<file path="config.mk">
export PLATFORM = ihp-sg13g2
export DESIGN_NAME = capturador_codigo
export DESIGN_NICKNAME = d
export VERILOG_FILES = /design/src/rtl/capturador_codigo.sv
export SDC_FILE = /design/constraint.sdc
export NUM_CORES = 1
export LEC_CHECK = 0
export BUFFER_PORTS_ARGS = -buffer_cell sg13g2_buf_2
export CAP_MARGIN = 20
export CORE_MARGIN = 20
export CORE_UTILIZATION = 35
export CTS_CLUSTER_SIZE = 5
export DETAILED_ROUTE_END_ITERATION = 10
export MAX_ROUTING_LAYER = Metal4
export SLEW_MARGIN = 0
export SYNTH_ARGS = -nofsm -noshare
export SYNTH_HDL_FRONTEND = slang
export SYNTH_SLANG_ARGS = --single-unit
</file>
<file path="constraint.sdc">
create_clock -name clock -period 1.3 [get_ports clock]
set_clock_uncertainty 0.1 [all_clocks]
set_input_delay 0.26 -clock clock [delete_from_list [all_inputs] [get_ports clock]]
set_output_delay 0.26 -clock clock [all_outputs]
set_load 0.01 [all_outputs]
</file>
<file path="src/rtl/capturador_codigo.sv">
// Keypad code capture: turns N_DIGITOS debounced key presses into one packed product code
// and presents it with a valid/confirm handshake. Entries can be cancelled and time out between digits.
module capturador_codigo #(
  parameter int N_TECLAS       = 4,
  parameter int N_DIGITOS      = 2,
  parameter int TIMEOUT_CICLOS = 1000
) (
  input  logic                                     clock,
  input  logic                                     reset,
  input  logic [N_TECLAS-1:0]                      tecla,
  input  logic                                     habilita,
  input  logic                                     cancelar,
  input  logic                                     confirma,
  output logic [N_DIGITOS*$clog2(N_TECLAS)-1:0]    codigo,
  output logic                                     codigo_valido,
  output logic [$clog2(N_DIGITOS+1)-1:0]           digitos,
  output logic                                     ocupado,
  output logic                                     erro_timeout
);

  // state     | meaning
  // OCIOSO    | idle, waiting for the first digit
  // COLETANDO | entry in progress, inter-digit timer running
  // PRONTO    | completed code presented, waiting for confirma
  localparam int W  = $clog2(N_TECLAS);
  localparam int CW = N_DIGITOS * W;
  localparam int DW = $clog2(N_DIGITOS + 1);
  localparam int TW = $clog2(TIMEOUT_CICLOS);

  localparam logic [1:0] OCIOSO    = 2'd0;
  localparam logic [1:0] COLETANDO = 2'd1;
  localparam logic [1:0] PRONTO    = 2'd2;

  localparam logic [TW-1:0] T_MAX = TW'(TIMEOUT_CICLOS - 1);
  localparam logic [DW-1:0] N_MAX = DW'(N_DIGITOS);

  logic [1:0]          estado;
  logic [N_TECLAS-1:0] tecla_ant;
  logic [TW-1:0]       timer;
  logic [CW-1:0]       sr;
  logic [CW-1:0]       sr_next;
  logic [W-1:0]        indice;
  logic [DW-1:0]       digito_k;
  logic                novo;
  logic                aceita;
  logic                ultimo;

  // Lowest set line wins when several keys are pressed together.
  always_comb begin
    indice = '0;
    for (int i = N_TECLAS - 1; i >= 0; i--) begin
      if (tecla[i]) indice = W'(i);
    end
  end

  assign novo     = (tecla != '0) && (tecla_ant == '0);
  assign aceita   = novo && habilita && !cancelar &&
                    ((estado == OCIOSO) || (estado == COLETANDO));
  assign digito_k = digitos + 1'b1;
  assign ultimo   = (digito_k == N_MAX);

  // Digit 1 lands in the MSB field, the last digit in the LSB field.
  always_comb begin
    sr_next = sr;
    for (int k = 0; k < N_DIGITOS; k++) begin
      if (digitos == DW'(k)) sr_next[CW-W*(k+1) +: W] = indice;
    end
  end

  always_ff @(posedge clock or posedge reset) begin
    if (reset) begin
      estado       <= OCIOSO;
      tecla_ant    <= '0;
      timer        <= '0;
      sr           <= '0;
      codigo       <= '0;
      digitos      <= '0;
      erro_timeout <= 1'b0;
    end else begin
      tecla_ant    <= tecla;
      erro_timeout <= 1'b0;
      if (cancelar) begin
        estado  <= OCIOSO;
        digitos <= '0;
        sr      <= '0;
        timer   <= '0;
      end else begin
        case (estado)
          OCIOSO, COLETANDO: begin
            if (aceita) begin
              timer <= '0;
              if (ultimo) begin
                codigo  <= sr_next;
                sr      <= '0;
                digitos <= '0;
                estado  <= PRONTO;
              end else begin
                sr      <= sr_next;
                digitos <= digito_k;
                estado  <= COLETANDO;
              end
            end else if (estado == COLETANDO) begin
              if (timer == T_MAX) begin
                estado       <= OCIOSO;
                digitos      <= '0;
                sr           <= '0;
                timer        <= '0;
                erro_timeout <= 1'b1;
              end else begin
                timer <= timer + 1'b1;
              end
            end
          end
          PRONTO: begin
            if (confirma) estado <= OCIOSO;
          end
          default: estado <= OCIOSO;
        endcase
      end
    end
  end

  assign codigo_valido = (estado == PRONTO);
  assign ocupado       = (estado == COLETANDO);

endmodule

</file>
==> results of run 1 <==
sequential cells by signal (all words and copies together), names as in the netlist:
register      flops
codigo            4
digitos           2
erro_timeout      1
estado            2
sr                2
tecla_ant         4
timer            10
per-layer routing:
metal,wire [um],GRT usage,share of wire
Metal2,1877,0.09178,0.59
Metal3,1258,0.04974,0.40
Metal4,31,0,0.0098
Metal5,0,-,0
cell type report:
| class | instances | area [um2] | area share |
|---|---|---|---|
| flip-flops and latches | 25 | 1225 | 0.5011 |
| multi-input cells | 78 | 814.7 | 0.3333 |
| repair buffers | 31 | 266.7 | 0.1091 |
| clock buffers | 5 | 72.58 | 0.02970 |
| inverters | 9 | 48.99 | 0.02004 |
| clock inverters | 3 | 16.33 | 0.006682 |
final timing paths:
check | end | slack [ns] | depth (start not counted)
setup / recovery | sr[2]$_DFFE_PP0P_ | 0.08 | 6
hold / removal | tecla_ant[1]$_DFF_PP0_ | 0.13 | 2
setup reg to reg | sr[2]$_DFFE_PP0P_ | 0.08 | 6
hold reg to reg | sr[3]$_DFFE_PP0P_ | 0.22 | 2
max in group asynchronous | sr[2]$_DFFE_PP0P_ | 0.53 | 3
min in group asynchronous | timer[5]$_DFFE_PP0P_ | 0.29 | 2
where the power goes:
group / total [mW] / internal, mW / switching (mW)
combinational: 0.0493 / 0.0199 / 0.0293
sequential: 1.04 / 1.04 / 0.00264
clock: 0.320 / 0.149 / 0.171
cell usage after synthesis (2+ instances only):
cell | n | area, um2
nand4_1 | 3 | 32.66
dfrbpq_1 | 25 | 1225
nand3_1 | 6 | 54.43
o21ai_1 | 4 | 36.29
a21oi_1 | 8 | 72.58
mux2_1 | 4 | 72.58
a21o_1 | 2 | 25.40
nor3_1 | 3 | 27.22
nor2b_1 | 3 | 27.22
nand2b_1 | 3 | 27.22
xnor2_1 | 6 | 87.09
nand2_1 | 6 | 43.55
xor2_1 | 3 | 43.55
nor4_2 | 2 | 43.55
inv_1 | 9 | 48.99
nor2_1 | 17 | 123.4
per-stage QoR:
stage | util | worst slack [ns] | instances
final | 0.4403 | 0.08318 | 151
after CTS | 0.4403 | 0.07711 | 151
after global placement | 0.4243 | -0.01600 | 143
after floorplan | - | 0.1093 | 113
after global routing | 0.4403 | 0.01975 | 151
after detailed placement | 0.4243 | -0.04528 | 143
cell families after synthesis:
group | synth area share
xor gates and xnor gates | 0.06212
and+or+nand+nor | 0.2269
muxes | 0.03451
AOI/OAI and AO/OA | 0.06385
DFF | 0.5824
buffers and inverters | 0.03020
==> impl_metrics.yaml, run 1 <==
yosys:
  synthCells: 113
  syn_area_per_cell_um2: 18.61
  synth_area_mm2: 0.002103
  yosysWarnings: 1
  synth-seq-area-share: 0.5824
  ys.flop_type: "dfrbpq_1"
  ys_seq_elements: 25
  ys_types: 25
  synth_nets: 122
power:
  p_leak_nw: 203.0
  p_per_area_mw_per_mm2: 578.4
  peakVddDrop_mv: 2.749
  p_total_mw: 1.414
timing:
  setup_tns_ns: 0
  fmax_ghz: 0.8218
  drv_fanout: 0
  max-slew-margin-rel: 0.9144
  min_period_ns: 1.217
  fin_crit_sh: 0.9360
  grt_setup_unrepaired: "no"
  worst_slew_pin_slew_ns: 0.2146
  whs_ns: 0.1345
  slew_viol_final: 0
  finalHoldViolCount: 0
  setup_violations: 0
worst_setup_path:
  path_class: "reg2reg"
  cp_max_fo: 4
  crit_start: "estado[1]$_DFFE_PP0P_"
  path_delay_family: "simple AND/OR/NAND/NOR gates"
  worstSetupStartpointType: "register"
  critPathMostFrequentCell: "nor4_2"
  slowest_delay_ns: 0.23
  critPathRequiredTime_ns: 1.28
  end_kind: "register"
  path_cells: "nor4_2, nand4_1, buf_2, nor4_2, a21oi_1, o21ai_1"
  worst_path_max_delay_cell: "nand4_1"
  cp.buffers_inverters: 1
  r2r-start: "estado[1]$_DFFE_PP0P_"
  critPathArrivalTime_ns: 1.19
route:
  vias_per_cell: 5.510
  drt_iter0_drc: 42
  first_pass_iters: 4
  wl_um: 3167
  antenna_left: 0
  wl_per_cell_um: 20.97
  drc: 0
  num_vias: 832
place:
  portBuffers: 17
  hpwlAfterDp_um: 2491
  dpl_cell_area_mm2: 0.002355
  place_congestion: 0.5656
floorplan:
  rows: 19
  initial_core_util: 0.3789
  die_y_um: 117.5
  coreArea_mm2: 0.005550
  fp.dieW_um: 117.5
  pin_count: 18
  taps: 0
  die-area_mm2: 0.01381
layout:
  syn_to_final_growth_pct: 16.22
  nFillCells: 340
  antenna_cells: 0
  final_cell_mix: "dfrbpq_1 (25), buf_2 (19), nor2_1 (17), inv_1 (12), buf_1 (11)"
  fin_nets: 159
  fin_area_mm2: 0.002444
  drive_above_1_share: 0.1987
  layout_commonest_cell: "dfrbpq_1"
cts:
  cts_setup_buffers: 0
  clock-sinks: 25
  cts-root-buf: "buf_4"
  cts-resized-gates: 0
  cts_max_path_buffers: 2
  cts_tree: "built"
  insertion_delay_ns: 0.20
  cts_hold_buf: 0
  htreeDepth: 2
  clk_pin_slew_ns: 0.05
  cts_buffers: 5
hold_path:
  holdCritStartpoint: "tecla[1]"
  hold_path.class: "in2reg"
global_route:
  grt_max_degree: 9
  grt_use_total: 0.04743
  grt-ovfl-total: 0
  antenna_found_initial: 0
  grt_pass1_vias: 879
  grt_pass1_wl_um: 5076
run_status:
  status: "finished, final reports clean"
run:
  maxCapViolCount: 0
Power figures use the tool's default switching activity.
==> inputs of run 2 (changes only) <==
ABC_AREA = 1   (was default)
==> run 2 against run 1 <==
- worst hold slack worse by 0.068 ns
- sequential power about the same
- global-route usage up 0.42 points
- critical path type unchanged
- critical path depth up 1
- highest routed layer unchanged
- register-to-register slack better by 0.06 ns
- fmax up 5.4%
- synthesized area up 6.1%
- cell count up 11%
==> impl_metrics.yaml, run 2 <==
route:
  drt_iter0_drc: 41
  wl_um: 3529
  wl_metal3_um: 1486
  vias_per_cell: 5.611
  drc: 0
  first_pass_iters: 4
  antenna_left: 0
  wl_metal4_um: 25
  num_vias: 937
  drt-metal2-wl_um: 2017
  wl_per_cell_um: 21.13
timing:
  grt_setup_unrepaired: "no"
  whs_ns: 0.06676
  worst_slew_pin_slew_ns: 0.2115
  finalHoldViolCount: 0
  setup_slack_ns: 0.1453
  fmax_ghz: 0.8660
  setup_violations: 0
  fin_crit_sh: 0.8883
  max-slew-margin-rel: 0.9156
  drv_fanout: 0
  setup_tns_ns: 0
  min_period_ns: 1.155
  slew_viol_final: 0
layout:
  antenna_cells: 0
  syn_to_final_growth_pct: 12.85
  regMostFlops: "timer"
  top_regs: "timer x10, codigo x4, tecla_ant x4"
  largest_reg_flops: 10
  drive_above_1_share: 0.2814
  fin_nets: 175
  final_cell_mix: "dfrbpq_1 (25), buf_2 (19), inv_1 (17), nand2_1 (16), nor2_1 (15)"
  layout_commonest_cell: "dfrbpq_1"
global_route:
  grt_max_degree: 9
  antenna_found_initial: 0
  grt_use_total: 0.05164
  grt_pass1_vias: 1015
  grt_pass1_wl_um: 5860
  grt-ovfl-total: 0
yosys:
  synth_top_cell_by_area: "dfrbpq_1"
  ys_seq_elements: 25
  synth_area_mm2: 0.002232
  ys_top_cells_by_area: "dfrbpq_1 (55%), nand2_1 (5.2%), nand2_2 (4.9%), nor2_1 (4.9%), nor2_2 (4.4%)"
  yosys-top-cells-count: "dfrbpq_1 (25), nand2_1 (16), nor2_1 (15)"
  ys_types: 22
  syn_area_per_cell_um2: 16.91
  synth_nets: 141
  synthCells: 132
  ys.flop_type: "dfrbpq_1"
  synth-seq-area-share: 0.5488
  yosysTopAreaCellShare: 0.5488
  synth.most_common_cell: "dfrbpq_1"
  yosysWarnings: 1
hold_path:
  min_to: "tecla_ant[2]$_DFF_PP0_"
  hold_path.class: "in2reg"
  hold_path_depth: 1
  holdCritStartpoint: "tecla[2]"
floorplan:
  die_y_um: 119.9
  initial_core_util: 0.3705
  pin_count: 18
  coreArea_mm2: 0.006024
  fp.dieW_um: 119.9
  taps: 0
  rows: 20
  die-area_mm2: 0.01436
power:
  internal_power_mw: 1.243
  p_total_mw: 1.467
  p_switching_mw: 0.2234
  p_per_area_mw_per_mm2: 582.4
  pwr-share-comb: 0.057
  peakVddDrop_mv: 6.817
  p_sw_frac: 0.1523
  p_leak_nw: 224.7
  sequentialPowerShare: 0.725
  power_frac_clock: 0.217
worst_setup_path:
  worstSetupStartpointType: "register"
  critPathArrivalTime_ns: 1.13
  rr_endpoint: "digitos[0]$_DFFE_PP0P_"
  r2r-start: "timer[0]$_DFFE_PP0P_"
  end_kind: "register"
  critPathRequiredTime_ns: 1.28
  r2r_cells: 7
  cp_max_fo: 6
  r2r_slack_ns: 0.15
  path_class: "reg2reg"
cts:
  cts-root-buf: "buf_4"
  cts_max_path_buffers: 2
  clock-sinks: 25
  cts_hold_buf: 0
  clk_pin_slew_ns: 0.05
  insertion_delay_ns: 0.19
  cts_setup_buffers: 0
  cts-resized-gates: 0
  cts_buffers: 5
  htreeDepth: 2
  cts_tree: "built"
run:
  maxCapViolCount: 0
place:
  place_congestion: 0.5804
  place_worst_setup_slack_ns: 0.04442
  portBuffers: 17
  hpwlAfterDp_um: 2764
run_status:
  status: "finished, final reports clean"
[run 2: stage by stage]
| stage | cells | instance area [um2] | utilization |
|---|---|---|---|
| global route | 167 | 2518 | 0.4181 |
| detailed placement | 159 | 2429 | 0.4033 |
| floorplan | 132 | 2232 | - |
| finish | 167 | 2518 | 0.4181 |
| global placement | 159 | 2429 | 0.4033 |
| CTS | 167 | 2518 | 0.4181 |
[run 2: worst max path at each step]
stage                          from                      to
2_1_floorplan              tecla[1]    timer[6]$_DFFE_PP0P_
3_3_place_gp               cancelar   codigo[3]$_DFFE_PP0P_
6_report       timer[0]$_DFFE_PP0P_  digitos[0]$_DFFE_PP0P_
4_1_cts        timer[2]$_DFFE_PP0P_  digitos[0]$_DFFE_PP0P_
3_5_place_dp               cancelar   codigo[3]$_DFFE_PP0P_
5_1_grt        timer[2]$_DFFE_PP0P_  digitos[0]$_DFFE_PP0P_
[run 2: power groups by stage]
stage | sequential [mW] | combinational [mW] | clock (mW)
after floorplan | 1.08 | 0.0511 | 0
after global placement | 1.08 | 0.0845 | 0
after detailed placement | 1.08 | 0.0860 | 0
after CTS | 1.06 | 0.0864 | 0.332
after global routing | 1.06 | 0.0940 | 0.363
final | 1.06 | 0.0843 | 0.318
[run 2: critical path: stages (launching register included)]
cell	delay (ns)
dfrbpq_1	0.21
and3_1	0.20
nand2_1	0.07
nor3_1	0.13
nor2_2	0.06
buf_1	0.13
nor2_1	0.09
a21oi_1	0.05
[run 2: cell type report]
type / count / area, um2
Timing Repair Buffer: 29 / 244.9
Multi-Input combinational cell: 91 / 883.6
Fill cell: 396 / 3505
Clock inverter: 3 / 16.33
Sequential cell: 25 / 1225
Inverter: 14 / 76.20
Clock buffer: 5 / 72.58
[run 2: cell families (layout without fill, tap and decap cells)]
family                    after synthesis  in the layout  synth area share
muxes                                   4              4           0.03252
xor gates and xnor gates                1              1          0.006504
AOI/OAI and AO/OA                      16             16           0.07154
and+or+nand+nor                        70             70            0.2854
buffers and inverters                  16             51           0.05528
DFF                                    25             25            0.5488
[run 2: per-layer routing]
layer   vias to the layer above  share of wire  global-route usage
Metal5                        -              0                   -
Metal3                        6           0.42             0.05621
Metal4                        0         0.0071                   0
Metal2                      418           0.57             0.09718
Metal1                      513              -                   -
==> inputs of run 3 (changes only) <==
CELL_PAD_IN_SITES_DETAIL_PLACEMENT = 0   (was default)
CELL_PAD_IN_SITES_GLOBAL_PLACEMENT = 1   (was default)
HOLD_SLACK_MARGIN = 0.06   (was default)
PLACE_DENSITY_LB_ADDON = 0.1   (was default)
==> run 3 against run 2 <==
- first-iteration DRC count decreased by 12%
- utilization increased by 0.69 points
- critical endpoint is now timer[9]$_DFFE_PP0P_
- worst hold slack improved by 0.12 ns
- sequential share of layout area decreased by 0.79 points
- sequential cell count unchanged
- fmax increased by 1.2%
- cell count increased by 0.60%
- largest power group unchanged
==> impl_metrics.yaml, run 3 (synthesis results as in run 2) <==
timing:
  setup_tns_ns: 0
  setup_violations: 0
  worst_slew_pin_slew_ns: 0.2316
  setup_slack_ns: 0.1589
  fmax_ghz: 0.8763
  grt_setup_unrepaired: "no"
  whs_ns: 0.1852
  drv_fanout: 0
  finalHoldViolCount: 0
  max-slew-margin-rel: 0.9076
  min_period_ns: 1.141
  slew_viol_final: 0
  fin_crit_sh: 0.8778
run:
  maxCapViolCount: 0
route:
  first_pass_iters: 4
  wl_metal3_um: 1745
  antenna_left: 0
  drc: 0
  wl_um: 3613
  vias_per_cell: 5.530
  drt-metal2-wl_um: 1852
  drt_iter0_drc: 36
  wl_per_cell_um: 21.51
  wl_metal4_um: 14
  num_vias: 929
floorplan:
  die-area_mm2: 0.01436
  pin_count: 18
  fp.dieW_um: 119.9
  taps: 0
  coreArea_mm2: 0.006024
  initial_core_util: 0.3705
  rows: 20
  die_y_um: 119.9
power:
  peakVddDrop_mv: 2.585
  p_total_mw: 1.474
  p_leak_nw: 226.3
  p_per_area_mw_per_mm2: 575.8
global_route:
  grt_max_degree: 9
  grt_pass1_vias: 1005
  grt-ovfl-total: 0
  antenna_found_initial: 0
  grt_use_total: 0.05255
  grt_pass1_wl_um: 5976
layout:
  final_cell_mix: "dfrbpq_1 (25), buf_2 (18), inv_1 (17), nand2_1 (16), nor2_1 (15)"
  fin_area_mm2: 0.002560
  regMostFlops: "timer"
  antenna_cells: 0
  layout_commonest_cell: "dfrbpq_1"
  fin_nets: 176
  nFillCells: 387
  largest_reg_flops: 10
  seqCellArea_mm2: 0.001225
  top_regs: "timer x10, codigo x4, tecla_ant x4"
  multi_input_area_um2: 883.6
  syn_to_final_growth_pct: 14.72
  drive_above_1_share: 0.2738
worst_setup_path:
  critPathRequiredTime_ns: 1.28
  worst_path_max_delay_cell: "dfrbpq_1"
  critPathArrivalTime_ns: 1.12
  rr_endpoint: "timer[9]$_DFFE_PP0P_"
  worstSetupStartpointType: "register"
  r2r_slack_ns: 0.16
  r2r-start: "estado[1]$_DFFE_PP0P_"
  cp.buffers_inverters: 1
  path_class: "reg2reg"
  path_delay_family: "simple AND/OR/NAND/NOR gates"
  slowest_delay_ns: 0.21
  path_cells: "nor2_2, nand2_1, nor2_2, nand2_2, nand3_1, buf_1, nand3_1, nand2_2, nor2_2"
  cp_max_fo: 7
  worstSetupPathDepth: 9
  r2r_cells: 9
  end_kind: "register"
  critPathMostFrequentCell: "nor2_2"
hold_path:
  hold_path_depth: 3
  holdCritStartpoint: "confirma"
  hold_path.class: "in2reg"
  min_to: "estado[1]$_DFFE_PP0P_"
cts:
  cts-root-buf: "buf_4"
  htreeDepth: 2
  cts_buffers: 5
  clk_pin_slew_ns: 0.05
  clock-sinks: 25
  cts_max_path_buffers: 2
  cts_tree: "built"
  cts_setup_buffers: 0
  insertion_delay_ns: 0.19
run_status:
  status: "finished, final reports clean"
place:
  dpl_cell_area_mm2: 0.002406
  place_worst_setup_slack_ns: 0.006594
  place_congestion: 0.5798
  portBuffers: 17
  hpwlAfterDp_um: 2755
-- run 3: cell type report --
class | count | share of cell area
Clock inverter | 3 | 0.006378
Sequential cell | 25 | 0.4784
Inverter | 14 | 0.02977
Multi-Input combinational cell | 91 | 0.3451
Timing Repair Buffer | 30 | 0.1120
Clock buffer | 5 | 0.02835
-- run 3: through the flow --
stage          utilization  instances
2_1_floorplan            -        132
3_3_place_gp        0.3994        156
3_5_place_dp        0.3994        156
4_1_cts             0.4142        164
5_1_grt             0.4250        168
6_report            0.4250        168
-- run 3: where the power goes --
group,internal [mW],switching (mW)
clock,0.149,0.170
combinational,0.0416,0.0492
sequential,1.06,0.00634
-- run 3: worst min-delay path, cell delays in order --
cell and delay, ns:
buf_2 0.05, nor2_1 0.03, a21o_1 0.11
-- run 3: worst max-delay path by stage --
stage	startpoint	to	slack, ns
3_5_place_dp	tecla[1]	timer[8]$_DFFE_PP0P_	0.007
3_3_place_gp	tecla[1]	timer[8]$_DFFE_PP0P_	0.05
2_1_floorplan	tecla[1]	timer[6]$_DFFE_PP0P_	0.22
6_report	estado[1]$_DFFE_PP0P_	timer[9]$_DFFE_PP0P_	0.16
4_1_cts	timer[2]$_DFFE_PP0P_	digitos[0]$_DFFE_PP0P_	0.14
5_1_grt	estado[1]$_DFFE_PP0P_	timer[4]$_DFFE_PP0P_	0.03
-- run 3: timing repair --
| item | in CTS | in global routing |
|---|---|---|
| hold buffers | 0 | 4 |
| resized for setup | 0 | 0 |
| hold endpoints to repair | 0 | 4 |
-- run 3: metal layers --
metal   up-vias  share of wire  global-route usage
Metal2      412           0.51             0.08843
Metal1      515              -                   -
Metal4        0         0.0039                   0
Metal5        -              0                   -
Metal3        2           0.48             0.06504
